File: src/rtl/apb4_master_bridge_pkg.sv
// Shared types and constants for the APB4 master bridge.
package apb4_master_pkg;

  typedef enum logic [1:0] {
    IDLE   = 2'd0,
    SETUP  = 2'd1,
    ACCESS = 2'd2,
    RESP   = 2'd3
  } apb_state_t;

  // Normal, secure, data access.
  localparam logic [2:0] PPROT_DEFAULT = 3'b000;

endpackage

File: src/rtl/apb4_master_bridge.sv
// Single-outstanding APB4 initiator: one valid/ready request becomes one SETUP/ACCESS
// transfer, answered by one response; a bounded wait-state counter turns a hung slave into an error.
module apb4_master_bridge
  import apb4_master_pkg::*;
#(
  parameter int ADDR_WIDTH = 32,
  parameter int DATA_WIDTH = 32,   // 8, 16 or 32
  parameter int TIMEOUT    = 255   // 0 disables the timeout
) (
  input  logic                    pclk,
  input  logic                    preset,
  input  logic                    req_valid_i,
  output logic                    req_ready_o,
  input  logic                    req_write_i,
  input  logic [ADDR_WIDTH-1:0]   req_addr_i,
  input  logic [DATA_WIDTH-1:0]   req_wdata_i,
  input  logic [DATA_WIDTH/8-1:0] req_strb_i,
  output logic                    rsp_valid_o,
  input  logic                    rsp_ready_i,
  output logic [DATA_WIDTH-1:0]   rsp_rdata_o,
  output logic                    rsp_err_o,
  output logic [ADDR_WIDTH-1:0]   paddr_o,
  output logic                    pwrite_o,
  output logic [DATA_WIDTH-1:0]   pwdata_o,
  output logic [DATA_WIDTH/8-1:0] pstrb_o,
  output logic [2:0]              pprot_o,
  output logic                    psel_o,
  output logic                    penable_o,
  input  logic [DATA_WIDTH-1:0]   prdata_i,
  input  logic                    pready_i,
  input  logic                    pslverr_i
);

  localparam int CW = (TIMEOUT > 0) ? $clog2(TIMEOUT + 1) : 1;
  localparam logic [CW-1:0] CNT_LAST = CW'((TIMEOUT > 0) ? TIMEOUT - 1 : 0);
  localparam logic [CW-1:0] CNT_SAT  = CW'((TIMEOUT > 0) ? TIMEOUT : 1);

  apb_state_t    state;
  logic [CW-1:0] wait_cnt;

  assign pprot_o = PPROT_DEFAULT;

  always_ff @(posedge pclk) begin
    if (preset) begin
      state       <= IDLE;
      req_ready_o <= 1'b1;
      psel_o      <= 1'b0;
      penable_o   <= 1'b0;
      rsp_valid_o <= 1'b0;
      rsp_err_o   <= 1'b0;
      rsp_rdata_o <= '0;
      paddr_o     <= '0;
      pwrite_o    <= 1'b0;
      pwdata_o    <= '0;
      pstrb_o     <= '0;
      wait_cnt    <= '0;
    end else begin
      case (state)
        IDLE: begin
          if (req_valid_i) begin
            paddr_o     <= req_addr_i;
            pwrite_o    <= req_write_i;
            pwdata_o    <= req_wdata_i;
            pstrb_o     <= req_write_i ? req_strb_i : '0;
            wait_cnt    <= '0;
            req_ready_o <= 1'b0;
            psel_o      <= 1'b1;
            state       <= SETUP;
          end
        end

        SETUP: begin
          penable_o <= 1'b1;
          state     <= ACCESS;
        end

        ACCESS: begin
          if (!pready_i && wait_cnt != CNT_SAT)
            wait_cnt <= wait_cnt + 1'b1;
          // A completing slave wins over a timeout landing in the same cycle.
          if (pready_i) begin
            rsp_err_o   <= pslverr_i;
            rsp_rdata_o <= (!pwrite_o && !pslverr_i) ? prdata_i : '0;
            psel_o      <= 1'b0;
            penable_o   <= 1'b0;
            rsp_valid_o <= 1'b1;
            state       <= RESP;
          end else if (TIMEOUT != 0 && wait_cnt == CNT_LAST) begin
            rsp_err_o   <= 1'b1;
            rsp_rdata_o <= '0;
            psel_o      <= 1'b0;
            penable_o   <= 1'b0;
            rsp_valid_o <= 1'b1;
            state       <= RESP;
          end
        end

        RESP: begin
          if (rsp_ready_i) begin
            rsp_valid_o <= 1'b0;
            req_ready_o <= 1'b1;
            state       <= IDLE;
          end
        end

        default: begin
          psel_o      <= 1'b0;
          penable_o   <= 1'b0;
          rsp_valid_o <= 1'b0;
          req_ready_o <= 1'b1;
          state       <= IDLE;
        end
      endcase
    end
  end

endmodule

File: config.mk
export PLATFORM = ihp-sg13g2
export DESIGN_NAME = apb4_master_bridge
export DESIGN_NICKNAME = d
export VERILOG_FILES = /design/src/rtl/apb4_master_bridge_pkg.sv /design/src/rtl/apb4_master_bridge.sv
export SDC_FILE = /design/constraint.sdc
export NUM_CORES = 1
export LEC_CHECK = 0
export BUFFER_PORTS_ARGS = -buffer_cell sg13g2_buf_4
export CAP_MARGIN = 10
export CORE_MARGIN = 35
export CORE_UTILIZATION = 50
export DETAILED_ROUTE_END_ITERATION = 8
export PLACE_DENSITY = 0.83
export SLEW_MARGIN = 20
export SYNTH_ARGS = -nofsm -noshare
export SYNTH_HDL_FRONTEND = slang
export SYNTH_SLANG_ARGS = --single-unit
File: constraint.sdc
create_clock -name pclk -period 2.3 [get_ports pclk]
set_input_delay 0.345 -clock pclk [delete_from_list [all_inputs] [get_ports pclk]]
set_output_delay 0.345 -clock pclk [all_outputs]
set_load 0.05 [all_outputs]
==> After elaboration in Yosys (flattened, before gate mapping) <==
Index checks and enable logic that the tools add are counted.
{ "word_totals": {"regBits": 116, "latch_bits": 0, "mem_bits_rw": 0, "mem_bits_ro": 0, "inputBits": 107, "memories": 0} }
{ "op_classes": {"addsub": 1, "n_mul": 0, "n_div": 0, "order_cmp": 0, "eq_ne": 9, "shifts": 0, "muxes": 25, "bitwise": 0, "n_reduce_logical": 19} }
{ "ops": {"columns": ["op", "count"], "rows": [
  ["32-bit two-way mux", 3],
  ["8-bit two-way mux", 2],
  ["8-bit one-hot mux with 2 select lines", 1],
  ["3-bit AND reduction", 5],
  ["2-bit nonzero test", 5],
  ["1-bit two-way mux", 9],
  ["8-bit by 1-bit adder with 8-bit output (second input constant)", 1],
  ["8-bit == test (second input constant)", 1],
  ["2-bit two-way mux", 4],
  ["8-bit != test (second input constant)", 1],
  ["1-bit one-hot mux with 2 select lines", 4],
  ["2-bit one-hot mux with 4 select lines", 1],
  ["2-bit != test (second input constant)", 3],
  ["2-bit AND reduction", 3],
  ["2-bit == test (second input constant)", 2],
  ["4-bit two-way mux", 1],
  ["1-bit logical NOT", 3],
  ["3-bit != test (second input constant)", 1],
  ["2-bit by 1-bit == test with 1-bit output (second input constant)", 1],
  ["1-bit logical AND", 2],
  ["2-bit logical NOT", 1]
]} }

==> Depth between registers and ports, before layout <==
Gate-level depths: netlist of the first run.
{ "depth": {"ltp_word": 4, "mapped_depth": 7, "mapped_depth_nobuf": 4} }

==> Worst setup path after synthesis of the first run <==
Ideal clock, no wire load.
{ "synth_timing": {"path_type": "reg-to-reg", "from": "reg wait_cnt[4]", "to": "reg rsp_err_o", "arrival_time_ns": 0.997, "required_time_ns": 2.162, "slack_ns": 1.165, "stages_incl_launch_ff": 7, "path_buffers": 2, "synth_period_minus_slack_ns": 1.135, "cell_sequence": "dfrbpq_1 -> nand4_1 -> or4_1 -> a21o_1 -> buf_8 -> buf_16 -> a221oi_1"} }
{ "synth_between": {"elab_chain_len": 3} }
{ "synth_lines": {"columns": ["element", "line_no", "source"], "rows": [
  ["start, declared", "apb4_master_bridge.sv:39", "logic [CW-1:0] wait_cnt;"],
  ["start signal, assigned", "apb4_master_bridge.sv:79", "wait_cnt <= wait_cnt + 1'b1;"],
  ["8-bit == test", "apb4_master_bridge.sv:88", "end else if (TIMEOUT != 0 && wait_cnt == CNT_LAST) begin"],
  ["2-bit nonzero test (no source line)", null, null],
  ["2-bit AND reduction (no source line)", null, null],
  ["end signal, assigned", "apb4_master_bridge.sv:82", "rsp_err_o <= pslverr_i;"],
  ["end, declared", "apb4_master_bridge.sv:21", "output logic rsp_err_o,"]
]} }
No other way between the ends.
A chain may end at the register's enable or synchronous reset.

==> Worst setup path after layout of the first run <==
{ "layout_timing": {"from": "reg state[0]", "to": "reg paddr_o[15]"} }
{ "layout_between": {"elab_chain_len": 2} }
{ "layout_lines": {"columns": ["element", "line_no", "source"], "rows": [
  ["start, declared", "apb4_master_bridge.sv:38", "apb_state_t state;"],
  ["start signal, assigned", "apb4_master_bridge.sv:45", "state <= IDLE;"],
  ["start signal, assigned", "apb4_master_bridge.sv:68", "state <= SETUP;"],
  ["start signal, assigned", "apb4_master_bridge.sv:74", "state <= ACCESS;"],
  ["2-bit logical NOT", "apb4_master_bridge.sv:58", "case (state)"],
  ["2-bit AND reduction (no source line)", null, null],
  ["end signal, assigned", "apb4_master_bridge.sv:61", "paddr_o <= req_addr_i;"],
  ["end, declared", "apb4_master_bridge.sv:22", "output logic [ADDR_WIDTH-1:0] paddr_o,"]
]} }
No other way between the ends.

==> flow_summary_export.csv, run 1 <==
group,metric,value,unit
setup_path,arrival,1.66,ns
route,metal4_length,641,microns
timing,setup_viol,0,
clock_tree,clk_pin_slew_worst_paths,0.02,ns
grt,grt_pass1_vias,5138,
route,wl_metal2,14.2,mm
setup_path,crit_family,"buffers and inverters",
layout,finalNonFillerCells,939,
setup_path,timing.critical_path.mode_cell,"buf_1",
pwr,peakVddDrop,6.00,mV
timing,period_needed,1.44,ns
die,nWellTaps,0,
die,coreArea,0.0189,sq mm
min_path,min-delay-start,"req_wdata_i[20]",
place,dpl.cell_count,878,
timing,post-route-period-util,62.6,%
pwr,powerDensity,424,mW/mm^2
layout,diodes,0,
place,dp_hpwl,22.9,mm
route,drt-initial-drc-count,270,
setup_path,max_stage_delay,0.25,ns
clock_tree,ctsHoldBuffers,0,
layout,layout-area-overhead-vs-synth,55.4,%
synthesis,ys_seq_elements,116,
route,dr_total_vias,4915,
clock_tree,postCtsSetupRepairBufs,0,
die,die_h,210,microns
grt,antenna_found_initial,0,
timing,drv_fanout,1,
min_path,hold_path.class,"primary input to register",
clock_tree,cts-root-buf,"buf_8",
place,port-buffer-count,212,
setup_path,worst_setup_path_start_kind,"register",
grt,gr-total-overflow,0,
clock_tree,cts_resized,0,
setup_path,critPathMaxFanout,8,
clock_tree,numCtsBuffers,49,
setup_path,end_kind,"register",
die,ios,216,
run_status,status,"finished with violations",
run,max_cap_viol_count,0,
setup_path,cp_slowest_cell,"dfrbpq_1",
die,start_util,51.4,%
run_status,violations,"fanout limit",
clock_tree,cts_sinks,116,
route,via_per_inst,5.23,
layout,n_fill_cell,704,
timing,drv_slew,0,
timing,rsz0062_at_grt,"false",
synthesis,ys.flop_type,"dfrbpq_1",
clock_tree,cts_buffer_depth,3,
setup_path,cp_cell_sequence,"nor2b_2, and2_1, buf_1, buf_1, buf_1, nand2_1, a21oi_1",
setup_path,required,2.52,ns
route,wl_metal3,12.8,mm
route,totalWireLength,27.7,mm
setup_path,rr_worst_depth,7,
timing,maxSlewHeadroom,88.9,%
timing,setup_tns,0,ns
pwr,total_leakage_power,389,nW
timing,clock.fmax,695,MHz
die,rows,36,
place,gp_congestion,0.617,
setup_path,rrSetupSlack,0.86,ns
setup_path,r2r_end,"paddr_o[15]$_SDFFE_PP0P_",
synthesis,ys_types,32,
layout,drive_above_1_share,29.5,%
route,wire_per_inst,29.5,microns
grt,gr-usage-all-layers,8.24,%
synthesis,synthCells,541,
timing,fin_worst_skew,0.00557,ns
layout,layout.nets,1036,
route,dr.pass1.iters,5,
clock_tree,cts_tree,"done",
setup_path,r2r-start,"state[0]$_SDFFE_PP0P_",
route,drc,0,
min_path,min_to,"pwdata_o[20]$_SDFFE_PP0P_",
synthesis,ys_warn_count,1,
clock_tree,ctsHtreeMaxLevel,5,
grt,grt_pass1_wl,40.3,mm
synthesis,synth-seq-area-share,58.4,%
setup_path,worstSetupPathType,"register to register",
clock_tree,clk_latency,0.36,ns
timing,tightestPinTransition,0.278,ns
synthesis,syn_area_per_cell,18.0,sq um
grt,grt_max_degree,17,
die,die_width,210,microns
die,die-area,0.0439,sq mm
min_path,holdPathStages,3,
route,ant_nets,0,
synthesis,syn-cell-area,0.00973,sq mm
timing,final_hold_viol_count,0,
setup_path,cp.buffers_inverters,3,
[worst max path at each step]
stage / startpoint / end / slack [ns] / cells past startpoint
detailed placement: req_valid_i / paddr_o[15]$_SDFFE_PP0P_ / 0.69 / 8
global route: wait_cnt[4]$_SDFFE_PP0P_ / rsp_err_o$_SDFFE_PP0P_ / 0.74 / 5
global placement: req_valid_i / pwdata_o[16]$_SDFFE_PP0P_ / 0.75 / 8
floorplan: wait_cnt[4]$_SDFFE_PP0P_ / rsp_err_o$_SDFFE_PP0P_ / 1.17 / 6
CTS: state[0]$_SDFFE_PP0P_ / paddr_o[15]$_SDFFE_PP0P_ / 0.86 / 7
finish: state[0]$_SDFFE_PP0P_ / paddr_o[15]$_SDFFE_PP0P_ / 0.86 / 7
[worst min-delay path: cells and delay by family]
family / cells / cell delay (ns)
AND/OR/NAND/NOR: 1 / 0.03
buffers and inverters: 1 / 0.06
AO/OA/AOI/OAI: 1 / 0.05
[per-layer routing]
metal / part of all wire [%] / vias up / GRT usage, %
Metal1: - / 2536 / -
Metal2: 51 / 2275 / 19.6
Metal3: 46 / 94 / 13.9
Metal4: 2.3 / 10 / 0.0583
Metal5: 0.44 / - / 0
[flip-flops by register name, summed over array words and instances (netlist names)]
name,count
req_ready_o,1
rsp_rdata_o,32
pstrb_o,4
penable_o,1
pwdata_o,32
rsp_valid_o,1
paddr_o,32
state,2
wait_cnt,8
psel_o,1
rsp_err_o,1
pwrite_o,1
[kinds of logic (layout without fill, tap and decap cells)]
| group | count (synthesis) | count (layout) | synth area share (%) |
|---|---|---|---|
| flip-flops | 116 | 116 | 58.4 |
| AND/OR/NAND/NOR | 247 | 247 | 20.8 |
| other | 2 | 119 | 0.149 |
| multiplexers | 35 | 35 | 6.75 |
| buffers and inverters | 49 | 330 | 5.18 |
| AO/OA/AOI/OAI | 92 | 92 | 8.72 |
[stage by stage]
step           worst slack [ns]  instance area (sq um)  total power [mW]  hold WS, ns  util [%]
2_1_floorplan              1.17                  10600              3.26        0.282         -
3_3_place_gp              0.750                  13600              3.53        0.282      71.6
3_5_place_dp              0.693                  13600              3.55        0.293      71.6
5_1_grt                   0.736                  15100              6.59        0.138      79.9
4_1_cts                   0.863                  15100              6.43        0.138      79.9
6_report                  0.860                  15100              6.41        0.158      79.9
[placed cells by master (no fill, tap or decap), types with 23 or more instances in the layout]
master and n:
nand2_1 144, buf_8 33, buf_1 48, nor2b_1 36
and2_1 38, tiehi 116, buf_4 212, a21oi_1 84
dfrbpq_1 116, mux2_1 23
[report_power, final]
part | internal (mW) | switching [mW] | total [mW]
Clock | 2.07 | 0.803 | 2.87
Combinational | 0.253 | 0.380 | 0.633
Sequential | 2.86 | 0.0414 | 2.90
Total | 5.18 | 1.22 | 6.41
[layout make-up]
class	count	area [sq um]	share of cell area, %
clock buffers	49	1500	9.94
flip-flops and latches	116	5680	37.6
repair buffers	261	3430	22.7
multi-input cells	374	3530	23.3
clock inverters	12	65.3	0.432
tie cells	119	864	5.71
inverters	8	45.4	0.300
[cells in the mapped netlist (5+ instances only)]
cell | number | area, sq um
a21oi_1 | 84 | 762
mux2_1 | 23 | 417
nor2b_1 | 36 | 327
inv_1 | 7 | 38.1
nand2_1 | 144 | 1050
nor2_1 | 5 | 36.3
mux2_2 | 12 | 240
dfrbpq_1 | 116 | 5680
nand3_1 | 5 | 45.4
and2_1 | 38 | 345
buf_1 | 31 | 225
Power figures use the tool's default switching activity.
==> inputs of run 2 (changes only) <==
--- a/config.mk
+++ b/config.mk
@@ -5,6 +5,7 @@
 export SDC_FILE = /design/constraint.sdc
 export NUM_CORES = 1
 export LEC_CHECK = 0
+export ABC_AREA = 1
 export BUFFER_PORTS_ARGS = -buffer_cell sg13g2_buf_4
 export CAP_MARGIN = 10
 export CORE_MARGIN = 35
==> constraint.sdc (replaced) <==
create_clock -name pclk -period 1.39 [get_ports pclk]
set_input_delay 0.2085 -clock pclk [delete_from_list [all_inputs] [get_ports pclk]]
set_output_delay 0.2085 -clock pclk [all_outputs]
set_load 0.05 [all_outputs]
==> run 2 against run 1 <==
  * The run still ends with fanout limit unresolved
  * Utilization rose by 1.1 points
  * Flip-flop and latch count did not move
  * Combinational power is 110% higher
  * Total power is 72% higher
  * Cell area is 1.7% higher
  * Highest routed layer unchanged
  * Largest power group unchanged
  * Die area up 0.22%
  * Critical path type is now primary input to register
==> flow_summary_export.csv, run 2 <==
group,metric,value,unit
timing,drv_slew,0,
setup_path,arrival,1.51,ns
place,port-buffer-count,212,
route,dr_total_vias,5347,
timing,final_hold_viol_count,0,
route,via_per_inst,5.37,
timing,clock.fmax,773,MHz
pwr,seqPwrFrac,44.3,%
synthesis,syn_area_per_cell,16.6,sq um
pwr,powerDensity,717,mW/mm^2
timing,drv_fanout,1,
setup_path,worstSetupPathType,"primary input to register",
run_status,violations,"fanout limit",
route,dr.pass1.iters,4,
pwr,p_switching,2.31,mW
die,die-area,0.0440,sq mm
synthesis,ys_types,19,
synthesis,synth_top_area_share,58.2,%
die,ios,216,
synthesis,synthTopCellsByArea,"dfrbpq_1 58%, nand2_2 7.5%, a21oi_1 7.2%",
setup_path,end_kind,"register",
layout,mostFrequentLayoutCell,"buf_4",
die,die_width,210,microns
place,gp_congestion,0.615,
route,wire_per_inst,30.7,microns
die,die_h,210,microns
place,dp_hpwl,22.2,mm
pwr,total_leakage_power,392,nW
setup_path,worst_setup_path_start_kind,"primary input",
timing,post-route-period-util,93.1,%
min_path,hold_path.class,"primary input to register",
synthesis,synth-seq-area-share,58.2,%
layout,mostFrequentLayoutCells,"214 x buf_4, 116 x dfrbpq_1, 116 x tiehi, 94 x inv_1, 77 x a21oi_1",
synthesis,ys.flop_type,"dfrbpq_1",
layout,layout.nets,1093,
timing,maxSlewHeadroom,88.9,%
timing,period_needed,1.29,ns
grt,grt_pass1_vias,5542,
die,start_util,51.4,%
pwr,clock_power_share,43.8,%
pwr,p_int,8.71,mW
pwr,p_comb_share,11.9,%
pwr,peakVddDrop,15.1,mV
clock_tree,cts_buffer_depth,3,
layout,top_regs,"paddr_o: 32 flops, pwdata_o: 32 flops, rsp_rdata_o: 32 flops",
grt,grt_pass1_wl,43.7,mm
timing,fin_worst_skew,0.00689,ns
synthesis,ys_seq_elements,116,
run,max_cap_viol_count,0,
setup_path,critPathMaxFanout,8,
layout,drive_above_1_share,35.0,%
grt,gr-usage-all-layers,8.96,%
die,coreArea,0.0190,sq mm
grt,gr-total-overflow,0,
layout,diodes,0,
timing,setup_viol,0,
die,nWellTaps,0,
place,dpl_cell_area,0.0138,sq mm
route,drc,0,
layout,layout-area-overhead-vs-synth,57.5,%
setup_path,required,1.61,ns
die,rows,36,
pwr,switching_share,21.0,%
clock_tree,numCtsBuffers,49,
layout,n_fill_cell,678,
synthesis,synth_most_common_cell,"dfrbpq_1",
run_status,status,"finished with violations",
grt,antenna_found_initial,0,
route,drt-initial-drc-count,287,
layout,stdcell_area,0.0154,sq mm
clock_tree,ctsHtreeMaxLevel,5,
timing,rsz0062_at_grt,"false",
clock_tree,cts-root-buf,"buf_8",
synthesis,syn-cell-area,0.00977,sq mm
synthesis,synthCells,590,
clock_tree,cts_sinks,116,
synthesis,synth_common_cells,"116 x dfrbpq_1, 82 x inv_1, 77 x a21oi_1",
clock_tree,clk_pin_slew_worst_paths,0.02,ns
route,totalWireLength,30.6,mm
route,ant_nets,0,
timing,tightestPinTransition,0.278,ns
pwr,p_total,11.0,mW
clock_tree,cts_tree,"done",
timing,setup_tns,0,ns
synthesis,ys_warn_count,1,
synthesis,synth_largest_area_cell,"dfrbpq_1",
grt,grt_max_degree,17,
clock_tree,clk_latency,0.37,ns
## run 2: cell types whose count changed in the layout (fill, tap and decap cells not counted), moves of 12 or more
cell	delta
nand2_1	-110
inv_1	+75
nand2_2	+68
o21ai_1	+68
and2_1	-38
nand3_1	+34
mux2_1	-23
mux2_2	-12
## run 2: final cells by class
class / instances / area [sq um] / share of cell area [%]
Sequential cell: 116 / 5680 / 36.9
Clock inverter: 12 / 65.3 / 0.425
Multi-Input combinational cell: 346 / 3200 / 20.8
Timing Repair Buffer: 271 / 3620 / 23.5
Inverter: 83 / 454 / 2.95
Tie cell: 119 / 864 / 5.61
Clock buffer: 49 / 1500 / 9.78
## run 2: worst paths after layout
check                           slack (ns)  depth (start not counted)                         to                      from
worst max-delay path                   0.1                          8   paddr_o[20]$_SDFFE_PP0P_                    preset
worst max register to register        0.15                          6  pwdata_o[22]$_SDFFE_PP0P_     state[0]$_SDFFE_PP0P_
worst min-delay path                  0.02                          3    pstrb_o[0]$_SDFFE_PP0P_             req_strb_i[0]
worst min register to register        0.29                          2   paddr_o[18]$_SDFFE_PP0P_  paddr_o[18]$_SDFFE_PP0P_
## run 2: cells by family after synthesis
family                 after synthesis  synth area share (%)
flip-flops                         116                  58.2
buffers and inverters              126                  8.96
AO/OA/AOI/OAI                      149                  13.8
AND/OR/NAND/NOR                    197                  18.9
other                                2                 0.149
## run 2: layer usage
metal | global-route usage (%) | routed length, microns | vias to the layer above
Metal1 | - | - | 2662
Metal2 | 21.2 | 15300 | 2487
Metal3 | 15.2 | 14300 | 191
Metal4 | 0.0583 | 1010 | 7
Metal5 | 0 | 24 | -
## run 2: worst max-delay path, cell delays in order
cell and delay [ns]:
dlygate4sd3_1 0.38, buf_4 0.09, inv_1 0.15, buf_8 0.14
buf_4 0.11, buf_1 0.19, o21ai_1 0.12, a21oi_1 0.13
## run 2: power groups by stage
stage / Combinational (mW) / Sequential, mW / Clock [mW]
final: 1.31 / 4.89 / 4.83
after global routing: 1.39 / 4.90 / 5.01
after CTS: 1.30 / 4.89 / 4.84
after detailed placement: 1.25 / 4.91 / 0
after global placement: 1.23 / 4.90 / 0
after floorplan: 0.362 / 5.23 / 0
## run 2: repair_timing
item / 4_1_cts / 5_1_grt
endpoints found under the setup margin: 0 / 2
gates resized for setup: 0 / 2
hold buffers: 1 / 0
setup buffers: 0 / 0
endpoints found under the hold margin: 2 / 0
## run 2: metrics by stage
stage	setup WS, ns	hold WS, ns	std cells	utilization (%)
floorplan	0.386	0.271	707	-
global placement	0.237	0.277	934	72.6
detailed placement	0.163	0.281	934	72.6
CTS	0.0758	0.00351	996	80.9
global route	0.0121	0.00843	996	80.9
finish	0.0955	0.0189	996	80.9
==> inputs of run 3 (changes only) <==
--- a/config.mk
+++ b/config.mk
@@ -11,6 +11,7 @@
 export CORE_MARGIN = 35
 export CORE_UTILIZATION = 50
 export DETAILED_ROUTE_END_ITERATION = 8
+export GPL_TIMING_DRIVEN = 0
 export PLACE_DENSITY = 0.83
 export SLEW_MARGIN = 20
 export SYNTH_ARGS = -nofsm -noshare
==> run 3 against run 2 <==
  * The run still ends with fanout limit unresolved
  * Clock-buffer cell count unchanged
  * Setup slack worse by 0.023 ns
  * Non-clock buffer count up 23
  * Highest routed layer unchanged
==> flow_summary_export.csv, run 3 (same netlist as run 2, synthesis figures left out) <==
group,metric,value,unit
run_status,status,"finished with violations",
run_status,violations,"fanout limit",
route,ant_nets,0,
layout,layout-area-overhead-vs-synth,59.8,%
timing,drv_fanout,1,
setup_path,worstSetupPathType,"register to register",
setup_path,end_kind,"register",
grt,antenna_found_initial,0,
grt,gr-total-overflow,0,
die,start_util,51.4,%
setup_path,r2r_end,"rsp_rdata_o[27]$_SDFFE_PP0P_",
pwr,powerDensity,707,mW/mm^2
grt,grt_pass1_wl,45.2,mm
setup_path,rrSetupSlack,0.07,ns
setup_path,crit_start,"wait_cnt[5]$_SDFFE_PP0P_",
place,dp_hpwl,23.8,mm
min_path,hold_path.class,"primary input to register",
route,drt-initial-drc-count,381,
setup_path,required,1.63,ns
route,wire_per_inst,30.9,microns
grt,grt_pass1_vias,5560,
run,max_cap_viol_count,0,
timing,rsz0062_at_grt,"false",
setup_path,arrival,1.56,ns
clock_tree,cts-root-buf,"buf_8",
route,dr.pass1.iters,4,
route,via_per_inst,5.25,
die,nWellTaps,0,
timing,final_hold_viol_count,0,
setup_path,r2r-start,"wait_cnt[5]$_SDFFE_PP0P_",
clock_tree,cts_tree,"done",
place,dpl_cell_area,0.0140,sq mm
setup_path,endpoint,"rsp_rdata_o[27]$_SDFFE_PP0P_",
layout,mostFrequentLayoutCell,"buf_4",
pwr,peakVddDrop,11.0,mV
clock_tree,numCtsBuffers,49,
layout,mostFrequentLayoutCells,"215 x buf_4, 116 x tiehi, 112 x dfrbpq_1, 94 x inv_1, 77 x a21oi_1",
timing,setup_tns,0,ns
clock_tree,cts_sinks,116,
layout,top_regs,"paddr_o: 32 flops, pwdata_o: 32 flops, rsp_rdata_o: 32 flops",
setup_path,rr_worst_depth,13,
timing,fin_worst_skew,0.00617,ns
setup_path,max_stage_delay,0.20,ns
timing,drv_slew,0,
setup_path,cp_cell_sequence,"nand2_2, nor2_2, nand2_2, nand2b_2, nand2_2, buf_8, buf_2, nor2_2, buf_8, buf_8, buf_4, nand2_2, nand2_2",
setup_path,cp_slowest_cell,"dfrbpq_1",
die,die_width,210,microns
clock_tree,clk_pin_slew_worst_paths,0.02,ns
die,rows,36,
layout,diodes,0,
place,pre_cts_slack,-0.260,ns
timing,period_needed,1.32,ns
clock_tree,cts_buffer_depth,3,
die,die-area,0.0440,sq mm
timing,hold_ws,0.0228,ns
setup_path,worst_setup_path_start_kind,"register",
place,port-buffer-count,211,
place,gp_congestion,0.607,
clock_tree,ctsHtreeMaxLevel,5,
die,coreArea,0.0190,sq mm
timing,tightestPinTransition,0.252,ns
timing,post-route-period-util,94.8,%
route,drc,0,
layout,fin_util,82.1,%
clock_tree,clk_latency,0.37,ns
timing,setup_viol,0,
die,ios,216,
layout,stdcell_area,0.0156,sq mm
layout,layout.nets,1116,
layout,drive_above_1_share,36.4,%
route,dr_total_vias,5347,
timing,clock.fmax,759,MHz
setup_path,critPathMaxFanout,8,
setup_path,timing.critical_path.mode_cell,"nand2_2",
die,die_h,210,microns
route,totalWireLength,31.5,mm
timing,maxSlewHeadroom,90.0,%
timing,timing.final.ws_setup,0.0723,ns
pwr,total_leakage_power,378,nW
grt,grt_max_degree,17,
grt,gr-usage-all-layers,9.29,%
run 3: changes by cell type in the layout (fill, tap and decap cells not counted), sizes merged:
cell / delta
buf: +23
run 3: how the worst min path moves through the flow:
stage | startpoint | end | slack, ns | cells after the start
2_1_floorplan | wait_cnt[3]$_SDFFE_PP0P_ | wait_cnt[3]$_SDFFE_PP0P_ | 0.27 | 2
3_3_place_gp | pwdata_o[12]$_SDFFE_PP0P_ | pwdata_o[12]$_SDFFE_PP0P_ | 0.28 | 2
3_5_place_dp | paddr_o[10]$_SDFFE_PP0P_ | paddr_o[10]$_SDFFE_PP0P_ | 0.28 | 2
4_1_cts | req_strb_i[0] | pstrb_o[0]$_SDFFE_PP0P_ | 0.008 | 3
5_1_grt | req_strb_i[2] | pstrb_o[2]$_SDFFE_PP0P_ | 0.01 | 3
6_report | req_strb_i[0] | pstrb_o[0]$_SDFFE_PP0P_ | 0.02 | 3
run 3: critical path, delay by kind of cell (launching register included):
kind | cells | cell delay, ns
AND/OR/NAND/NOR | 8 | 0.49
buffers and inverters | 5 | 0.48
flip-flops | 1 | 0.20
run 3: where the power goes:
group | internal, mW | total (mW) | switching (mW)
registers | 4.80 | 4.89 | 0.0876
clock network | 3.43 | 4.79 | 1.36
logic | 0.514 | 1.36 | 0.843
run 3: layer usage:
| layer | up-vias | GRT usage [%] | wire length, microns |
|---|---|---|---|
| Metal1 | 2702 | - | - |
| Metal2 | 2462 | 21.8 | 15900 |
| Metal3 | 181 | 15.5 | 14400 |
| Metal4 | 2 | 0.544 | 1170 |
| Metal5 | - | 0 | 51 |
run 3: layout make-up:
type,count,area [sq um]
Sequential cell,116,5690
Timing Repair Buffer,251,3420
Fill cell,668,3400
Multi-Input combinational cell,346,3190
Clock buffer,49,1500
Tie cell,119,864
Inverter,83,454
Buffer,43,421
Clock inverter,12,65.3
run 3: timing repair:
action | CTS | global route
gates resized for setup | 7 | 11
hold endpoints to repair | 1 | 0
pin swaps | 1 | 0
setup buffers | 1 | 0
hold buffers | 1 | 0
endpoints found under the setup margin | 44 | 45
run 3: per-stage QoR:
step / power (mW) / instances
floorplan: 5.59 / 707
global placement: 6.13 / 918
detailed placement: 6.21 / 956
CTS: 11.0 / 1019
global route: 11.3 / 1019
finish: 11.0 / 1019
